[config.mk]
export PLATFORM = ihp-sg13g2
export DESIGN_NAME = riscv_multi_ctrl
export DESIGN_NICKNAME = d
export VERILOG_FILES = /design/src/rtl/riscv_pkg.sv /design/src/rtl/alu_decoder.sv /design/src/rtl/riscv_multi_ctrl.sv
export SDC_FILE = /design/constraint.sdc
export NUM_CORES = 1
export LEC_CHECK = 0
export BUFFER_PORTS_ARGS = -buffer_cell sg13g2_buf_2
export CORE_AREA = 18 18 81 84
export CTS_CLUSTER_SIZE = 7
export DETAILED_ROUTE_END_ITERATION = 16
export DIE_AREA = 0 0 99 102
export SETUP_SLACK_MARGIN = 0.2
export SYNTH_ARGS = -nofsm -noshare
export SYNTH_HDL_FRONTEND = slang
export SYNTH_SLANG_ARGS = --single-unit
[constraint.sdc]
create_clock -name clk -period 1.1 [get_ports clk]
set_input_delay 0 -clock clk [delete_from_list [all_inputs] [get_ports clk]]
set_output_delay 0 -clock clk [all_outputs]
set_load 0.05 [all_outputs]
[src/rtl/riscv_pkg.sv]
// Shared encodings for the multicycle RISC-V controller: FSM states, opcodes,
// ALU operation selects and immediate formats.
package riscv_pkg;

  typedef enum logic [3:0] {
    S_FETCH    = 4'd0,
    S_DECODE   = 4'd1,
    S_MEMADR   = 4'd2,
    S_MEMREAD  = 4'd3,
    S_MEMWB    = 4'd4,
    S_MEMWRITE = 4'd5,
    S_EXECUTER = 4'd6,
    S_EXECUTEI = 4'd7,
    S_ALUWB    = 4'd8,
    S_BEQ      = 4'd9,
    S_JAL      = 4'd10,
    S_ILLEGAL  = 4'd11
  } state_t;

  localparam logic [6:0] OP_LOAD   = 7'b0000011;
  localparam logic [6:0] OP_STORE  = 7'b0100011;
  localparam logic [6:0] OP_RTYPE  = 7'b0110011;
  localparam logic [6:0] OP_ITYPE  = 7'b0010011;
  localparam logic [6:0] OP_BRANCH = 7'b1100011;
  localparam logic [6:0] OP_JAL    = 7'b1101111;

  typedef enum logic [1:0] {
    ALUOP_ADD   = 2'b00,
    ALUOP_SUB   = 2'b01,
    ALUOP_FUNCT = 2'b10
  } aluop_t;

  typedef enum logic [2:0] {
    ALU_ADD = 3'b000,
    ALU_SUB = 3'b001,
    ALU_AND = 3'b010,
    ALU_OR  = 3'b011,
    ALU_SLT = 3'b101
  } aluctrl_t;

  typedef enum logic [1:0] {
    IMM_I = 2'b00,
    IMM_S = 2'b01,
    IMM_B = 2'b10,
    IMM_J = 2'b11
  } immsrc_t;

  // Immediate format is a pure function of the opcode; unknown opcodes use I-type
  function automatic logic [1:0] immSrcOf(input logic [6:0] op);
    logic [1:0] imm;
    imm = IMM_I;
    case (op)
      OP_STORE:  imm = IMM_S;
      OP_BRANCH: imm = IMM_B;
      OP_JAL:    imm = IMM_J;
      default:   imm = IMM_I;
    endcase
    return imm;
  endfunction

endpackage

[src/rtl/alu_decoder.sv]
// ALU operation select from the FSM's ALUOp class and the instruction funct fields.
module alu_decoder
  import riscv_pkg::*;
(
  input  logic [1:0] alu_op_i,
  input  logic [2:0] funct3_i,
  input  logic       op5_i,
  input  logic       funct7_5_i,
  output logic [2:0] alu_ctrl_o
);

  // Subtract is only an R-type encoding; addi with Instr[30] set still adds
  always_comb begin
    alu_ctrl_o = ALU_ADD;
    case (alu_op_i)
      ALUOP_ADD: alu_ctrl_o = ALU_ADD;
      ALUOP_SUB: alu_ctrl_o = ALU_SUB;
      ALUOP_FUNCT: begin
        case (funct3_i)
          3'b000: begin
            if (op5_i && funct7_5_i) alu_ctrl_o = ALU_SUB;
            else                     alu_ctrl_o = ALU_ADD;
          end
          3'b010:  alu_ctrl_o = ALU_SLT;
          3'b110:  alu_ctrl_o = ALU_OR;
          3'b111:  alu_ctrl_o = ALU_AND;
          default: alu_ctrl_o = ALU_ADD;
        endcase
      end
      default: alu_ctrl_o = ALU_ADD;
    endcase
  end

endmodule

[src/rtl/riscv_multi_ctrl.sv]
// Multicycle RISC-V control unit: Moore FSM sequencing a shared-memory datapath,
// with outputs decoded from the current state, funct fields and Zero.
module riscv_multi_ctrl
  import riscv_pkg::*;
#(
  parameter int MEM_WAIT_EN = 1
) (
  input  logic       clk,
  input  logic       reset,
  input  logic [6:0] opcode,
  input  logic [2:0] funct3,
  input  logic       funct7_5,
  input  logic       Zero,
  input  logic       mem_ready,
  output logic       PCWrite,
  output logic       AdrSrc,
  output logic       IRWrite,
  output logic       Mem_Write,
  output logic       Reg_Write,
  output logic [1:0] ResultSrc,
  output logic [1:0] ALUSrcA,
  output logic [1:0] ALUSrcB,
  output logic [1:0] ImmSrc,
  output logic [2:0] ALUCtrl,
  output logic       illegal,
  output logic [3:0] state
);

  state_t state_q, state_d;
  aluop_t aluOp;
  logic   memReady;
  logic   pcUpdate;
  logic   branch;

  assign memReady = (MEM_WAIT_EN != 0) ? mem_ready : 1'b1;

  always_comb begin
    state_d = state_q;
    case (state_q)
      S_FETCH: if (memReady) state_d = S_DECODE;
      S_DECODE: begin
        case (opcode)
          OP_LOAD, OP_STORE: state_d = S_MEMADR;
          OP_RTYPE:          state_d = S_EXECUTER;
          OP_ITYPE:          state_d = S_EXECUTEI;
          OP_BRANCH:         state_d = S_BEQ;
          OP_JAL:            state_d = S_JAL;
          default:           state_d = S_ILLEGAL;
        endcase
      end
      S_MEMADR: begin
        if (opcode[5]) state_d = S_MEMWRITE;
        else           state_d = S_MEMREAD;
      end
      S_MEMREAD:  if (memReady) state_d = S_MEMWB;
      S_MEMWB:    state_d = S_FETCH;
      S_MEMWRITE: if (memReady) state_d = S_FETCH;
      S_EXECUTER: state_d = S_ALUWB;
      S_EXECUTEI: state_d = S_ALUWB;
      S_JAL:      state_d = S_ALUWB;
      S_ALUWB:    state_d = S_FETCH;
      S_BEQ:      state_d = S_FETCH;
      S_ILLEGAL:  state_d = S_ILLEGAL;
      default:    state_d = S_FETCH;
    endcase
  end

  // Async reset lands in FETCH so write enables drop without waiting for a clock
  always_ff @(posedge clk or negedge reset) begin
    if (!reset) state_q <= S_FETCH;
    else        state_q <= state_d;
  end

  always_comb begin
    pcUpdate  = 1'b0;
    branch    = 1'b0;
    aluOp     = ALUOP_ADD;
    AdrSrc    = 1'b0;
    IRWrite   = 1'b0;
    Mem_Write = 1'b0;
    Reg_Write = 1'b0;
    ResultSrc = 2'b00;
    ALUSrcA   = 2'b00;
    ALUSrcB   = 2'b00;
    illegal   = 1'b0;
    case (state_q)
      S_FETCH: begin
        ALUSrcB   = 2'b10;
        ResultSrc = 2'b10;
        IRWrite   = memReady;
        pcUpdate  = memReady;
      end
      S_DECODE: begin
        ALUSrcA = 2'b01;
        ALUSrcB = 2'b01;
      end
      S_MEMADR: begin
        ALUSrcA = 2'b10;
        ALUSrcB = 2'b01;
      end
      S_MEMREAD: AdrSrc = 1'b1;
      S_MEMWB: begin
        ResultSrc = 2'b01;
        Reg_Write = 1'b1;
      end
      S_MEMWRITE: begin
        AdrSrc    = 1'b1;
        Mem_Write = 1'b1;
      end
      S_EXECUTER: begin
        ALUSrcA = 2'b10;
        aluOp   = ALUOP_FUNCT;
      end
      S_EXECUTEI: begin
        ALUSrcA = 2'b10;
        ALUSrcB = 2'b01;
        aluOp   = ALUOP_FUNCT;
      end
      S_JAL: begin
        ALUSrcA  = 2'b01;
        ALUSrcB  = 2'b10;
        pcUpdate = 1'b1;
      end
      S_ALUWB: Reg_Write = 1'b1;
      S_BEQ: begin
        ALUSrcA = 2'b10;
        aluOp   = ALUOP_SUB;
        branch  = 1'b1;
      end
      S_ILLEGAL: illegal = 1'b1;
      default: ;
    endcase
  end

  assign PCWrite = pcUpdate | (branch & Zero);
  assign ImmSrc  = immSrcOf(opcode);
  assign state   = state_q;

  alu_decoder u_alu_decoder (
    .alu_op_i   (aluOp),
    .funct3_i   (funct3),
    .op5_i      (opcode[5]),
    .funct7_5_i (funct7_5),
    .alu_ctrl_o (ALUCtrl)
  );

endmodule

[ihp-sg13g2_excerpts/config.mk]
# From ihp-sg13g2/config.mk (excerpt)
# The design's config.mk overrides what is set with ?=.
export DONT_USE_CELLS += \
sg13g2_lgcp_1 \
sg13g2_sighold \
sg13g2_slgcp_1 \
sg13g2_dfrbp_2
export MIN_ROUTING_LAYER    ?= Metal2
export MAX_ROUTING_LAYER    ?= Metal5
[ihp-sg13g2_excerpts/tech.lef]
# From ihp-sg13g2/lef/sg13g2_tech.lef (excerpt)
LAYER Metal2
  TYPE ROUTING ;
  DIRECTION VERTICAL ;
  PITCH 0.48 ;
  WIDTH 0.20 ;
END Metal2
LAYER Metal3
  TYPE ROUTING ;
  DIRECTION HORIZONTAL ;
  PITCH 0.42 ;
  WIDTH 0.20 ;
END Metal3
LAYER Metal4
  TYPE ROUTING ;
  DIRECTION VERTICAL ;
  PITCH 0.48 ;
  WIDTH 0.20 ;
END Metal4
LAYER Metal5
  TYPE ROUTING ;
  DIRECTION HORIZONTAL ;
  PITCH 0.42 ;
  WIDTH 0.20 ;
END Metal5
# From ihp-sg13g2/lef/sg13g2_stdcell.lef (excerpt)
SITE CoreSite
  CLASS CORE ;
  SIZE 0.48 BY 3.78 ;
END CoreSite
[ihp-sg13g2_excerpts/setRC.tcl]
# From ihp-sg13g2/setRC.tcl (excerpt)
# Resistance in kohm and capacitance in pF, per um of wire. Final timing uses extracted values instead.
set_layer_rc -layer Metal2 -resistance 2.53519E-03 -capacitance 1.69121E-04
set_layer_rc -layer Metal3 -resistance 1.54329E-03 -capacitance 1.82832E-04
set_layer_rc -layer Metal4 -resistance 6.31424E-04 -capacitance 1.66454E-04
set_layer_rc -layer Metal5 -resistance 6.84051E-04 -capacitance 8.57431E-05
set_wire_rc -signal -resistance 2.07259E-03 -capacitance 1.73072E-04
set_wire_rc -clock -resistance 2.48603E-03 -capacitance 1.44812E-04
[ihp-sg13g2_excerpts/cells.lib]
/* Parts of the Liberty data used for synthesis and timing (excerpt, values as in the source). It
   holds, for a selection of cell families, the type with the most instances after synthesis (run
   1). It also covers part of the worst setup path after layout (run 1). Some of that path's arcs
   have their delay table, in full. Further tables are examples, with their first few index points
   only. Everything else is left out. */
/* ihp-sg13g2/lib/sg13g2_stdcell_typ_1p20V_25C.lib */
library (sg13g2_stdcell_typ_1p20V_25C) {
  delay_model : table_lookup;
  capacitive_load_unit (1,pf);
  leakage_power_unit : "1pW";
  time_unit : "1ns";
  voltage_unit : "1V";
  input_threshold_pct_fall : 50;
  input_threshold_pct_rise : 50;
  nom_temperature : 25;
  nom_voltage : 1.2;
  output_threshold_pct_fall : 50;
  output_threshold_pct_rise : 50;
  slew_lower_threshold_pct_fall : 20;
  slew_lower_threshold_pct_rise : 20;
  slew_upper_threshold_pct_fall : 80;
  slew_upper_threshold_pct_rise : 80;
  operating_conditions (sg13g2_stdcell_typ_1p20V_25C) {
    process : 1;
    temperature : 25;
    voltage : 1.2;
  }
  power_lut_template (POWER_7x7ds1) {
    variable_1 : input_transition_time;
    variable_2 : total_output_net_capacitance;
  }
  lu_table_template (TIMING_DELAY_7x7ds1) {
    variable_1 : input_net_transition;
    variable_2 : total_output_net_capacitance;
  }
  cell (sg13g2_a21oi_1) {
    area : 9.072;
    cell_leakage_power : 114.477;
    pin (Y) {
      direction : "output";
      function : "!((A1*A2)+B1)";
      internal_power () {
        related_pin : "B1";
        rise_power (POWER_7x7ds1) {
          index_1 ("0.0186, 0.0966, 0.174");
          index_2 ("0.001, 0.0234");
          values ( \
            "0.00220478, 0.00264468", \
            "0.00214634, 0.00240001", \
            "0.00229774, 0.00232475" \
          );
        }
      }
    }
    pin (A1) {
      direction : "input";
      capacitance : 0.00301392;
    }
    pin (A2) {
      direction : "input";
      capacitance : 0.00304949;
    }
    pin (B1) {
      direction : "input";
      capacitance : 0.00287829;
    }
  }
  cell (sg13g2_a21oi_2) {
    area : 14.5152;
    pin (Y) {
      direction : "output";
      function : "!((A1*A2)+B1)";
      timing () {
        related_pin : "A2";
        timing_sense : negative_unate;
        timing_type : combinational;
        cell_rise (TIMING_DELAY_7x7ds1) {
          index_1 ("0.0186, 0.0966, 0.174, 0.3294, 0.6408, 1.263, 2.5074");
          index_2 ("0.001, 0.0468, 0.078, 0.1296, 0.216, 0.36, 0.6");
          values ( \
            "0.0509954, 0.185723, 0.276053, 0.425305, 0.674506, 1.09062, 1.78287", \
            "0.0785486, 0.218856, 0.309313, 0.458601, 0.708429, 1.12431, 1.81796", \
            "0.0945351, 0.246691, 0.338073, 0.487466, 0.737381, 1.15398, 1.84574", \
            "0.115043, 0.29586, 0.39299, 0.545452, 0.796008, 1.21197, 1.90491", \
            "0.139365, 0.374467, 0.487033, 0.653668, 0.913164, 1.33236, 2.02566", \
            "0.166534, 0.485578, 0.62723, 0.82579, 1.11708, 1.55978, 2.26214", \
            "0.203125, 0.633946, 0.824522, 1.08217, 1.43557, 1.9471, 2.70491" \
          );
        }
      }
    }
    pin (A1) {
      direction : "input";
      capacitance : 0.00581304;
    }
    pin (A2) {
      direction : "input";
      capacitance : 0.00608028;
    }
    pin (B1) {
      direction : "input";
      capacitance : 0.00564011;
    }
  }
  cell (sg13g2_inv_1) {
    area : 5.4432;
    cell_leakage_power : 63.0032;
    pin (Y) {
      direction : "output";
      function : "!(A)";
    }
    pin (A) {
      direction : "input";
      capacitance : 0.00286745;
    }
  }
  cell (sg13g2_nand2b_1) {
    area : 9.072;
    cell_leakage_power : 128.618;
    pin (Y) {
      direction : "output";
      function : "!(!A_N*B)";
    }
    pin (A_N) {
      direction : "input";
      capacitance : 0.00224218;
    }
    pin (B) {
      direction : "input";
      capacitance : 0.00302537;
    }
  }
  cell (sg13g2_nor2_1) {
    area : 7.2576;
    cell_leakage_power : 82.9235;
    pin (Y) {
      direction : "output";
      function : "!(A+B)";
    }
    pin (A) {
      direction : "input";
      capacitance : 0.00304068;
    }
    pin (B) {
      direction : "input";
      capacitance : 0.00291906;
    }
  }
  cell (sg13g2_o21ai_1) {
    area : 9.072;
    cell_leakage_power : 126.64;
    pin (Y) {
      direction : "output";
      function : "!((A1+A2)*B1)";
    }
    pin (A1) {
      direction : "input";
      capacitance : 0.00337155;
    }
    pin (A2) {
      direction : "input";
      capacitance : 0.0033406;
    }
    pin (B1) {
      direction : "input";
      capacitance : 0.00320963;
    }
  }
  cell (sg13g2_or3_1) {
    area : 12.7008;
    pin (X) {
      direction : "output";
      function : "(A+B+C)";
      timing () {
        related_pin : "C";
        timing_sense : positive_unate;
        timing_type : combinational;
        cell_fall (TIMING_DELAY_7x7ds1) {
          index_1 ("0.0186, 0.0966, 0.174, 0.3294, 0.6408, 1.263, 2.5074");
          index_2 ("0.001, 0.0234, 0.039, 0.0648, 0.108, 0.18, 0.3");
          values ( \
            "0.11264, 0.18736, 0.225768, 0.284654, 0.381402, 0.541525, 0.807811", \
            "0.141305, 0.216676, 0.254781, 0.314059, 0.410709, 0.570823, 0.837259", \
            "0.164365, 0.241043, 0.27962, 0.339115, 0.436031, 0.596188, 0.862563", \
            "0.199386, 0.278259, 0.316905, 0.37684, 0.474305, 0.634851, 0.901166", \
            "0.247848, 0.333104, 0.372336, 0.432446, 0.529649, 0.690653, 0.957826", \
            "0.310212, 0.407046, 0.448191, 0.509213, 0.606431, 0.766258, 1.0334", \
            "0.393843, 0.510343, 0.555991, 0.619816, 0.718433, 0.879112, 1.14576" \
          );
        }
      }
    }
    pin (A) {
      direction : "input";
      capacitance : 0.00259423;
    }
    pin (B) {
      direction : "input";
      capacitance : 0.00252763;
    }
    pin (C) {
      direction : "input";
      capacitance : 0.00240308;
    }
  }
}
Word level (Yosys, flattened, before mapping)
Index checks and enable logic that the tools add are counted.
{"block": "classes", "n_eq_ne": 25, "mux": 21, "n_bitwise": 2, "reduce_logical": 13}
{"cell": "$pmux 4 s7", "count": 1}
{"cell": "$pmux 4 s5", "count": 1}
{"cell": "$eq 4x3->1 const B", "count": 4}
{"cell": "$eq 4x4->1 const B", "count": 4}
{"cell": "$pmux 2 s2", "count": 4}
{"cell": "$eq 7x6->1 const B", "count": 2}
{"cell": "$eq 7x7->1 const B", "count": 2}
{"cell": "$mux 4", "count": 3}
{"cell": "$pmux 3 s4", "count": 1}
{"cell": "$reduce_or 2->1", "count": 6}
{"cell": "$eq 4x2->1 const B", "count": 2}
{"cell": "$eq 7x2->1 const B", "count": 1}
{"cell": "$eq 7x5->1 const B", "count": 1}
{"cell": "$mux 1", "count": 7}
{"cell": "$eq 3x3->1 const B", "count": 2}
{"cell": "$ne 2x2->1 const B", "count": 3}
{"cell": "$pmux 2 s3", "count": 1}
{"cell": "$pmux 3 s2", "count": 1}
{"cell": "$reduce_or 3->1", "count": 2}
{"cell": "$eq 4x1->1 const B", "count": 1}
{"cell": "$logic_not 4->1", "count": 1}
{"cell": "$reduce_or 4->1", "count": 1}
{"cell": "$eq 3x2->1 const B", "count": 1}
{"cell": "$logic_not 3->1", "count": 1}
{"cell": "8 further kinds", "count": 8}
{"block": "word_totals", "register_bits": 4, "input_bits": 15, "out_inout_bits": 21}

Longest topological paths before layout
Gate-level depths: netlist (run 1).
{"block": "logic_depth", "depth_word": 5, "ltp_mapped": 6}

Modules after synthesis
A second synthesis (run 1) with hierarchy kept.
{"block": "hier_totals", "hier_cells": 96, "area_unflattened_um2": 1063.1}
{"mod": "riscv_multi_ctrl", "n_inst": 1, "cells_per_inst": 87, "area_each_um2": 976.0}
{"mod": "alu_decoder", "n_inst": 1, "cells_per_inst": 9, "area_each_um2": 87.1}

Worst setup path before layout (run 1)
OpenSTA, ideal clock, no wires.
{"block": "synth_path", "kind": "reg-to-output", "startpoint": "register state_q[1], in the netlist state[1]", "endpoint": "output port ALUCtrl[2]", "arrival_time_ns": 1.416, "path_slack_ns": -0.316, "stages_incl_launch_ff": 5, "path_buffers": 1, "cell_sequence": "dfrbpq_1 -> buf_8 -> nor2b_1 -> nand2_1 -> nor4_1"}
{"block": "synth_via", "elab_chain_cells": 5, "word_cells_on_any_way": 8}
{"element": "start: declaration", "line": "riscv_multi_ctrl.sv:29", "text": "state_t state_q, state_d;"}
{"element": "start signal: assignment", "line": "riscv_multi_ctrl.sv:71", "text": "else state_q <= state_d;"}
{"element": "$eq 4x3->1", "line": "riscv_multi_ctrl.sv:86", "text": "case (state_q)"}
{"element": "$reduce_or 2->1 (no source line)"}
{"element": "$pmux 2 s2 (*)", "line": "riscv_multi_ctrl.sv:86"}
{"element": "$eq 2x2->1 / $eq 2x1->1 (equally long branches)", "line": "alu_decoder.sv:15", "text": "case (alu_op_i)"}
{"element": "$pmux 3 s2 (*)", "line": "alu_decoder.sv:15"}
{"element": "end: declaration", "line": "riscv_multi_ctrl.sv:24", "text": "output logic [2:0] ALUCtrl,"}
Every way passes the cells marked *; elsewhere a longest branch is shown, timed or not.

Final worst setup path (run 1)
{"block": "layout_path", "startpoint": "register state_q[1], in the netlist state[1]", "endpoint": "register state_q[2], in the netlist state[2]"}
{"block": "layout_via", "elab_chain_cells": 3, "word_cells_on_any_way": 15}
{"element": "$eq 4x4->1 (tied with other cells)", "line": "riscv_multi_ctrl.sv:39", "text": "case (state_q)"}
{"element": "$reduce_or 3->1 (no source line) / $ne 2x2->1 (equally long branches)"}
{"element": "$pmux 4 s7 / $reduce_and 3->1 (equally long branches)"}
Several ways; a longest one is shown, not always the timed one.
A chain may end at the register's enable or synchronous reset.

Use of the excerpt's cells after synthesis (run 1)
{"cell_type": "nor2_1", "count": 11, "total_area_um2": 79.8}
{"cell_type": "a21oi_1", "count": 9, "total_area_um2": 81.6}
{"cell_type": "o21ai_1", "count": 7, "total_area_um2": 63.5}
{"cell_type": "nand2b_1", "count": 6, "total_area_um2": 54.4}
{"cell_type": "inv_1", "count": 6, "total_area_um2": 32.7}
{"cell_type": "or3_1", "count": 3, "total_area_um2": 38.1}
{"cell_type": "a21oi_2", "count": 1, "total_area_um2": 14.5}
{"cell_type": "types not in the excerpt (22)", "count": 45, "total_area_um2": 689.4}
{"cell_type": "total", "count": 88, "total_area_um2": 1054.1}

Slew, load and delay along the final worst setup path (run 1)
Extracted parasitics: loads include the wires, and delays are computed at the effective capacitance, not at the whole load.
{"block": "layout_launch", "kind": "reg-to-reg", "launch_clock_arrival_ns": 0.1343}
{"cell_type": "dfrbpq_2", "pins": "CLK->Q", "edges": "rise->rise", "wire_delay_in_ns": 0.0000, "in_slew_ns": 0.0291, "fanout": 6, "output_load_pF": 0.0317, "cell_delay_ns": 0.2204, "t_out_ns": 0.3547}
{"cell_type": "buf_1", "pins": "A->X", "edges": "rise->rise", "wire_delay_in_ns": 0.0003, "in_slew_ns": 0.0752, "fanout": 1, "output_load_pF": 0.0064, "cell_delay_ns": 0.0898, "t_out_ns": 0.4449}
{"cell_type": "nand2_2", "pins": "A->Y", "edges": "rise->fall", "wire_delay_in_ns": 0.0000, "in_slew_ns": 0.0369, "fanout": 3, "output_load_pF": 0.0164, "cell_delay_ns": 0.0681, "t_out_ns": 0.5130}
{"cell_type": "a21oi_2", "pins": "A2->Y", "edges": "fall->rise", "wire_delay_in_ns": 0.0001, "in_slew_ns": 0.0645, "fanout": 2, "output_load_pF": 0.0105, "cell_delay_ns": 0.0957, "t_out_ns": 0.6088}
{"cell_type": "a21oi_1", "pins": "B1->Y", "edges": "rise->fall", "wire_delay_in_ns": 0.0001, "in_slew_ns": 0.0759, "fanout": 1, "output_load_pF": 0.0028, "cell_delay_ns": 0.0438, "t_out_ns": 0.6528}
{"cell_type": "or3_1", "pins": "C->X", "edges": "fall->fall", "wire_delay_in_ns": 0.0000, "in_slew_ns": 0.0523, "fanout": 2, "output_load_pF": 0.0126, "cell_delay_ns": 0.1638, "t_out_ns": 0.8166}
{"cell_type": "mux2_1", "pins": "S->X", "edges": "fall->rise", "wire_delay_in_ns": 0.0001, "in_slew_ns": 0.0624, "fanout": 1, "output_load_pF": 0.0048, "cell_delay_ns": 0.1459, "t_out_ns": 0.9626}
{"block": "layout_capture", "arrival_time_ns": 0.9626, "t_required_ns": 1.1194, "path_slack_ns": 0.1568}

==> results.sh, run 1 <==
export IMPL_yosysTopAreaCellShare_pct=18.6
export IMPL_cts_sink_count=4
export IMPL_slew_violations=0
export IMPL_p_int_w=0.00112
export IMPL_synthCells=88
export IMPL_first_pass_iters=4
export IMPL_place_gp_congestion=0.519
export IMPL_ys_top_cells_by_area="dfrbpq_1, a21oi_1, nor2_1"
export IMPL_via_per_inst=5.59
export IMPL_p_leak_nw=151
export IMPL_start_util_pct=26.3
export IMPL_combPwrFrac_pct=78.9
export IMPL_power_frac_clock_pct=4.1
export IMPL_path_cells="buf_1 > nand2_2 > a21oi_2 > a21oi_1 > or3_1 > mux2_1"
export IMPL_grt_pass1_wl_um=5130
export IMPL_cp_depth=6
export IMPL_startpoint="state[1]$_DFFE_PN0P_"
export IMPL_gr_total_overflow=0
export IMPL_hold_violations=0
export IMPL_drive_gt1_share_pct=51.7
export IMPL_synth_cell_area_um2=1050
export IMPL_power_density_nw_per_um2=1260
export IMPL_max_slew_margin_pct=92.2
export IMPL_die_area_um2=10100
export IMPL_fin_crit_sh_pct=85.7
export IMPL_floorplan_rows=17
export IMPL_cts_max_path_buffers=2
export IMPL_arrival_ns=0.96
export IMPL_synth_avg_cell_area_um2=12.0
export IMPL_path_buf_inv=1
export IMPL_startpoint_type="flop"
export IMPL_final_cells=145
export IMPL_wl_per_cell_um=23.5
export IMPL_slowest_delay_ns=0.22
export IMPL_p_switching_w=0.00110
export IMPL_finalWorstPathRequiredPeriod_ns=0.943
export IMPL_utilization_pct=43.9
export IMPL_syn2layout_area_growth_pct=67.0
export IMPL_final_cell_mix="buf_2, buf_1, buf_8"
export IMPL_cp_end_kind="flop"
export IMPL_grt_max_degree=9
export IMPL_critical_path_slowest_cell="dfrbpq_2"
export IMPL_setup_viol=0
export IMPL_timing_rr_start="state[1]$_DFFE_PN0P_"
export IMPL_grt_pass1_vias=801
export IMPL_rr_endpoint="state[2]$_DFFE_PN0P_"
export IMPL_fmax_ghz=1.06
export IMPL_groute_usage_overall_pct=4.71
export IMPL_largest_reg_flops=4
export IMPL_die_w_um=99
export IMPL_tritoncts="built"
export IMPL_setup_tns_ns=0
export IMPL_rrSetupSlack_ns=0.16
export IMPL_root_buffer="buf_2"
export IMPL_crit_fanout=6
export IMPL_yosys_warnings=1
export IMPL_routed_wl_um=3410
export IMPL_tap_cells=0
export IMPL_power_share_switching_pct=49.4
export IMPL_synth_area_leader_cell="dfrbpq_1"
export IMPL_cts_buffers_inserted=3
export IMPL_status="finished clean"
export IMPL_path_class="flop to flop"
export IMPL_drc=0
export IMPL_fin_nets=162
export IMPL_drv_fanout=0
export IMPL_htree_levels=1
export IMPL_clock_latency_ns=0.14
export IMPL_clock_skew_ns=0.00293
export IMPL_drt_iter0_markers=68
export IMPL_rsz0062_at_grt="true"
export IMPL_r2r_cells=6
export IMPL_tightest_slew_ns=0.196
export IMPL_core_um2=4010
export IMPL_n_antenna_cell=0
export IMPL_antenna_left=0
export IMPL_final_common_cell="buf_2"
export IMPL_cp_top_family="simple AND/OR/NAND/NOR gates"
export IMPL_die_h_um=102
export IMPL_dp_cells=127
export IMPL_vias=811
export IMPL_yosysUniqueCellTypes=29
export IMPL_ys_ff_latch=4
export IMPL_io_buffer_count=35
export IMPL_antenna_found_initial=0
export IMPL_crit_end="state[2]$_DFFE_PN0P_"
export IMPL_hold_class="input port to asynchronous set/reset pin"
export IMPL_io_pins=36
export IMPL_irDropWorstVdd_v=0.00862
export IMPL_seq_power_share_pct=17.0
export IMPL_dp_hpwl_um=2600
export IMPL_clk_pin_slew_ns=0.03
export IMPL_required_ns=1.12
export IMPL_synth_fp_nets=103
export IMPL_synth_seq_area_share_pct=18.6
export IMPL_maxCapViolCount=0
[metal layers]
metal	up-vias	part of all wire, %	routed length [µm]	track usage (%)
Metal1	422	-	-	-
Metal2	371	58	1980	13.1
Metal3	18	39	1340	6.43
Metal5	-	0	0	0
Metal4	0	2.4	81	0
[cell families after synthesis]
| group | after synthesis | synth area share [%] |
|---|---|---|
| AOI/OAI and AO/OA | 22 | 21.2 |
| xor gates and xnor gates | 1 | 1.38 |
| buffers and inverters | 12 | 11.9 |
| DFF | 4 | 18.6 |
| muxes | 2 | 3.44 |
| and+or+nand+nor | 47 | 43.5 |
[through the flow]
stage | hold slack, ns | power [W] | setup slack [ns] | area [µm²]
2_1_floorplan | 0.0685 | 0.00147 | 0.0705 | 1150
3_3_place_gp | 0.201 | 0.00172 | 0.145 | 1440
3_5_place_dp | 0.203 | 0.00175 | 0.126 | 1440
4_1_cts | 0.0599 | 0.00198 | 0.170 | 1590
5_1_grt | 0.0495 | 0.00236 | 0.103 | 1760
6_report | 0.0590 | 0.00222 | 0.157 | 1760
[final cells by class]
| class | count | area, µm² |
|---|---|---|
| Inverter | 7 | 39.9 |
| Fill cell | 273 | 2250 |
| Multi-Input combinational cell | 72 | 833 |
| Sequential cell | 4 | 203 |
| Timing Repair Buffer | 59 | 657 |
| Clock buffer | 3 | 27.2 |
[worst min-delay path by stage]
| stage | depth (start not counted) | to |
|---|---|---|
| 3_3_place_gp | 1 | state[3]$_DFFE_PN0P_ |
| 5_1_grt | 1 | state[0]$_DFFE_PN0P_ |
| 3_5_place_dp | 1 | state[3]$_DFFE_PN0P_ |
| 4_1_cts | 1 | state[2]$_DFFE_PN0P_ |
| 2_1_floorplan | 1 | ALUCtrl[2] |
| 6_report | 1 | state[2]$_DFFE_PN0P_ |
[timing repair]
item,in CTS,in global routing
hold buffers,0,0
resized for setup,12,20
pin swaps,3,2
endpoints found under the setup margin,12,13
setup buffers,10,5
[power groups by stage]
stage | combinational [W] | sequential (W) | clock, W
after floorplan | 0.00102 | 0.000449 | 0
after global placement | 0.00135 | 0.000371 | 0
after detailed placement | 0.00137 | 0.000376 | 0
after CTS | 0.00152 | 0.000369 | 0.0000915
after global routing | 0.00187 | 0.000388 | 0.000103
final | 0.00175 | 0.000376 | 0.0000911
[cell usage after synthesis]
library cell  instances
a21oi_1               9
nand4_1               1
nor3_1                4
a21oi_2               1
and3_1                2
nand3_1               1
buf_8                 3
nor4_2                2
nor2b_1               3
and2_1                4
a221oi_1              1
nand2b_1              6
nand2_2               1
or3_1                 3
nor4_1                2
dfrbpq_1              4
o21ai_1               7
buf_1                 2
mux2_1                2
nand2b_2              1
inv_1                 6
inv_2                 1
or2_2                 1
a21o_1                3
or2_1                 2
xnor2_1               1
a22oi_1               1
nor2_1               11
nand2_1               3
No activity file was read; power rests on OpenSTA's default activity.
==> run 2: changes to the inputs <==
clock period = 0.9 ns   (was 1.1 ns; I/O delays follow)
==> run 2 against run 1 <==
  * The run now ends with setup timing unresolved
  * Final cell count rose by 6.9%
  * Combinational power rose by 57%
  * Count of clock-buffer cells in the layout did not move
  * Routed wire length rose by 7.7%
  * Non-clock buffer count rose by 10
  * Worst hold slack improved by 0.00082 ns
  * Global-route usage rose by 0.38 points
  * Largest power group unchanged
  * Highest routed layer unchanged
==> results.sh, run 2 (same netlist as run 1, synthesis figures left out) <==
export IMPL_drt_iter0_markers=70
export IMPL_max_slew_margin_pct=92.3
export IMPL_rsz0062_at_grt="true"
export IMPL_start_util_pct=26.3
export IMPL_hold_class="input port to asynchronous set/reset pin"
export IMPL_largest_reg_flops=4
export IMPL_gr_total_overflow=0
export IMPL_p_switching_w=0.00147
export IMPL_multi_input_area_um2=858
export IMPL_grt_max_degree=9
export IMPL_syn2layout_area_growth_pct=102
export IMPL_power_frac_clock_pct=3.3
export IMPL_groute_usage_overall_pct=5.09
export IMPL_die_h_um=102
export IMPL_fillCellCount=252
export IMPL_violations="setup timing"
export IMPL_drv_fanout=0
export IMPL_combPwrFrac_pct=82.8
export IMPL_hold_violations=0
export IMPL_wl_per_cell_um=23.7
export IMPL_antenna_left=0
export IMPL_seq_power_share_pct=14.0
export IMPL_dp_slack_ns=-0.00146
export IMPL_die_area_um2=10100
export IMPL_routed_wl_um=3670
export IMPL_fin_crit_sh_pct=103
export IMPL_die_w_um=99
export IMPL_root_buffer="buf_2"
export IMPL_cts_sink_count=4
export IMPL_final_common_cell="buf_2"
export IMPL_maxCapViolCount=0
export IMPL_cts_max_path_buffers=2
export IMPL_finalWorstPathRequiredPeriod_ns=0.925
export IMPL_grt_pass1_vias=860
export IMPL_io_pins=36
export IMPL_p_leak_nw=138
export IMPL_cp_end_kind="primary output"
export IMPL_dp_hpwl_um=2750
export IMPL_setup_viol=6
export IMPL_arrival_ns=0.92
export IMPL_tap_cells=0
export IMPL_status="finished with violations"
export IMPL_setup_ws_ns=-0.0246
export IMPL_power_density_nw_per_um2=1560
export IMPL_final_cell_mix="buf_2, buf_8, buf_1"
export IMPL_required_ns=0.90
export IMPL_path_class="flop to primary output"
export IMPL_drc=0
export IMPL_clk_pin_slew_ns=0.03
export IMPL_place_gp_congestion=0.552
export IMPL_first_pass_iters=4
export IMPL_n_antenna_cell=0
export IMPL_grt_pass1_wl_um=5650
export IMPL_vias=846
export IMPL_fmax_ghz=1.08
export IMPL_crit_fanout=7
export IMPL_startpoint_type="flop"
export IMPL_io_buffer_count=35
export IMPL_antenna_found_initial=0
export IMPL_final_area_um2=2130
export IMPL_via_per_inst=5.46
export IMPL_power_share_switching_pct=44.4
export IMPL_ff_latch_area_um2=203
export IMPL_p_int_w=0.00184
export IMPL_clock_skew_ns=0.000239
export IMPL_irDropWorstVdd_v=0.0143
export IMPL_hold_buffers=0
export IMPL_clock_latency_ns=0.14
export IMPL_tightest_slew_ns=0.194
export IMPL_cts_buffers_inserted=3
export IMPL_core_um2=4010
export IMPL_htree_levels=1
export IMPL_floorplan_rows=17
export IMPL_fin_nets=172
export IMPL_tritoncts="built"
export IMPL_dpl_instance_area_um2=1510
export IMPL_slew_violations=0
export IMPL_drive_gt1_share_pct=63.2
-- run 2: cell count changes in the layout (fill, tap and decap cells not counted), sizes merged --
cell and delta:
buf +10
-- run 2: metrics by stage --
| stage | power [W] | std cells | utilization [%] | hold slack [ns] | setup TNS [ns] |
|---|---|---|---|---|---|
| 2_1_floorplan | 0.00184 | 88 | - | 0.0685 | -0.515 |
| 3_3_place_gp | 0.00221 | 133 | 37.6 | 0.201 | 0 |
| 3_5_place_dp | 0.00226 | 133 | 37.6 | 0.200 | -0.00146 |
| 4_1_cts | 0.00307 | 149 | 49.9 | 0.0606 | -0.0379 |
| 5_1_grt | 0.00349 | 155 | 53.1 | 0.0506 | -0.641 |
| 6_report | 0.00331 | 155 | 53.1 | 0.0598 | -0.0875 |
-- run 2: cell type report --
cell class | count | area share [%]
multi-input cells | 72 | 40.3
clock buffers | 3 | 1.28
repair buffers | 69 | 47.0
inverters | 7 | 1.88
flip-flops and latches | 4 | 9.55
-- run 2: worst max-delay path, stage by stage, from the launching register on --
cell,delay [ns]
dfrbpq_2,0.22
or2_2,0.17
buf_8,0.09
nor3_2,0.10
and2_2,0.13
buf_8,0.09
-- run 2: what timing repair did --
action	CTS	global route
pin swaps	12	14
setup buffers	13	6
gates cloned	0	0
setup endpoints to repair	19	22
gates resized for setup	53	14
-- run 2: path summary, 6_finish.rpt --
| kind | from | end | slack (ns) | cells after the start |
|---|---|---|---|---|
| setup / recovery | state[0]$_DFFE_PN0P_ | IRWrite | -0.02 | 5 |
| hold / removal | reset | state[1]$_DFFE_PN0P_ | 0.06 | 1 |
| setup reg to reg | state[0]$_DFFE_PN0P_ | state[0]$_DFFE_PN0P_ | -0.02 | 5 |
| hold reg to reg | state[0]$_DFFE_PN0P_ | state[0]$_DFFE_PN0P_ | 0.49 | 2 |
| max in group asynchronous | reset | state[0]$_DFFE_PN0P_ | 0.82 | 1 |
| min in group clk | mem_ready | state[1]$_DFFE_PN0P_ | 0.16 | 4 |
-- run 2: per-layer routing --
metal	wire, µm	vias to the layer above	track usage, %
Metal1	-	443	-
Metal2	2060	393	13.5
Metal3	1560	10	7.32
Metal4	53	0	0.141
Metal5	0	-	0
-- run 2: power by group through the flow --
| stage | clock [W] | combinational (W) | sequential [W] |
|---|---|---|---|
| floorplan | 0 | 0.00129 | 0.000551 |
| global placement | 0 | 0.00176 | 0.000453 |
| detailed placement | 0 | 0.00180 | 0.000459 |
| CTS | 0.000108 | 0.00250 | 0.000464 |
| global route | 0.000121 | 0.00289 | 0.000474 |
| finish | 0.000108 | 0.00274 | 0.000462 |
==> run 3: changes to the inputs <==
GPL_ROUTABILITY_DRIVEN = 0   (was unset)
GPL_TIMING_DRIVEN = 0   (was unset)
==> run 3 against run 2 <==
  * The flow still finishes with violations (setup timing)
  * Non-clock buffer count is 13 higher
  * Clock skew about the same
  * Sequential share of layout area fell by 1.0 points
  * Via count rose by 5.8%
  * Cell area up 12%
  * Highest routed layer unchanged
==> results.sh, run 3 (same netlist as run 1, synthesis figures left out) <==
export IMPL_status="finished with violations"
export IMPL_violations="setup timing"
export IMPL_grt_pass1_wl_um=6060
export IMPL_fillCellCount=224
export IMPL_cts_buffers_inserted=3
export IMPL_path_class="flop to flop"
export IMPL_irDropWorstVdd_v=0.00850
export IMPL_fin_crit_sh_pct=113
export IMPL_fin_nets=185
export IMPL_syn2layout_area_growth_pct=126
export IMPL_grt_pass1_vias=923
export IMPL_vias=895
export IMPL_first_pass_iters=4
export IMPL_setup_viol=15
export IMPL_die_area_um2=10100
export IMPL_hold_buffers=0
export IMPL_setup_tns_ns=-1.07
export IMPL_antenna_left=0
export IMPL_rrSetupSlack_ns=-0.11
export IMPL_core_um2=4010
export IMPL_hold_class="input port to asynchronous set/reset pin"
export IMPL_htree_levels=1
export IMPL_rr_endpoint="state[3]$_DFFE_PN0P_"
export IMPL_final_cells=168
export IMPL_n_antenna_cell=0
export IMPL_max_slew_margin_pct=93.3
export IMPL_dp_hpwl_um=2550
export IMPL_crit_fanout=7
export IMPL_grt_max_degree=9
export IMPL_io_buffer_count=35
export IMPL_fmax_ghz=0.987
export IMPL_groute_usage_overall_pct=5.41
export IMPL_timing_rr_start="state[1]$_DFFE_PN0P_"
export IMPL_cp_end_kind="flop"
export IMPL_clk_pin_slew_ns=0.03
export IMPL_cts_max_path_buffers=2
export IMPL_via_per_inst=5.33
export IMPL_root_buffer="buf_2"
export IMPL_startpoint="state[1]$_DFFE_PN0P_"
export IMPL_slew_violations=0
export IMPL_gr_total_overflow=0
export IMPL_hold_violations=0
export IMPL_tritoncts="built"
export IMPL_arrival_ns=1.02
export IMPL_wl_per_cell_um=22.8
export IMPL_tightest_slew_ns=0.168
export IMPL_antenna_found_initial=0
export IMPL_drive_gt1_share_pct=57.7
export IMPL_floorplan_rows=17
export IMPL_clock_latency_ns=0.14
export IMPL_maxCapViolCount=0
export IMPL_finalWorstPathRequiredPeriod_ns=1.01
export IMPL_start_util_pct=26.3
export IMPL_io_pins=36
export IMPL_required_ns=0.90
export IMPL_clock_skew_ns=0.000598
export IMPL_startpoint_type="flop"
export IMPL_drt_iter0_markers=84
export IMPL_die_h_um=102
export IMPL_rsz0062_at_grt="true"
export IMPL_dp_cells=128
export IMPL_p_leak_nw=132
export IMPL_tap_cells=0
export IMPL_setup_ws_ns=-0.113
export IMPL_largest_reg_flops=4
export IMPL_drv_fanout=0
export IMPL_die_w_um=99
export IMPL_r2r_cells=9
export IMPL_drc=0
export IMPL_cts_sink_count=4
export IMPL_final_cell_mix="buf_2, buf_1, buf_8"
export IMPL_power_density_nw_per_um2=1560
export IMPL_final_common_cell="buf_2"
export IMPL_routed_wl_um=3840
run 3: cell types whose count changed in the layout (fill, tap and decap cells not counted), sizes merged:
cell	previous run	this run
buf	72	85
run 3: what timing repair did:
item | 4_1_cts | 5_1_grt
pin swaps | 18 | 13
setup endpoints to repair | 19 | 19
endpoints found under the hold margin | 0 | 0
setup buffers | 25 | 12
resized for setup | 61 | 11
run 3: worst max-delay path by stage:
stage                                       to  slack [ns]
after CTS                 state[2]$_DFFE_PN0P_       -0.11
after floorplan                        IRWrite       -0.13
final                     state[3]$_DFFE_PN0P_       -0.11
after global placement    state[0]$_DFFE_PN0P_       -0.05
after global routing                ALUCtrl[0]       -0.21
after detailed placement             Reg_Write       -0.28
run 3: where the power goes:
part | internal (W) | switching [W]
Combinational | 0.00171 | 0.00147
Clock | 0.0000650 | 0.0000467
Sequential | 0.000368 | 0.0000466
Total | 0.00214 | 0.00157
run 3: per-layer routing:
metal,vias up,global-route usage [%],wire length (µm)
Metal1,468,-,-
Metal2,421,13.7,2190
Metal3,6,8.44,1630
Metal4,0,0,21
Metal5,-,0,0
run 3: final cells by class:
type / instances / area (µm²) / area share (%)
Buffer: 5 / 140 / 5.86
Timing Repair Buffer: 77 / 1100 / 46.2
Inverter: 7 / 50.8 / 2.13
Multi-Input combinational cell: 72 / 862 / 36.2
Sequential cell: 4 / 203 / 8.53
Clock buffer: 3 / 27.2 / 1.14
run 3: worst max-delay path: stages, from the launching register on:
cell and delay (ns):
dfrbpq_2 0.20, buf_8 0.08, buf_16 0.07, buf_2 0.09, buf_16 0.08, nor2_2 0.07
nand2_2 0.08, a21oi_2 0.07, a21oi_1 0.04, o21ai_1 0.10
run 3: through the flow:
stage | cell area, µm² | worst slack, ns | hold WS, ns | utilization, % | power [W]
after floorplan | 1180 | -0.129 | 0.0685 | - | 0.00184
after CTS | 2230 | -0.108 | 0.0557 | 55.7 | 0.00345
after detailed placement | 1530 | -0.285 | 0.201 | 38.3 | 0.00230
after global routing | 2380 | -0.208 | 0.0437 | 59.4 | 0.00392
final | 2380 | -0.113 | 0.0579 | 59.4 | 0.00371
after global placement | 1500 | -0.0515 | 0.200 | 37.4 | 0.00225
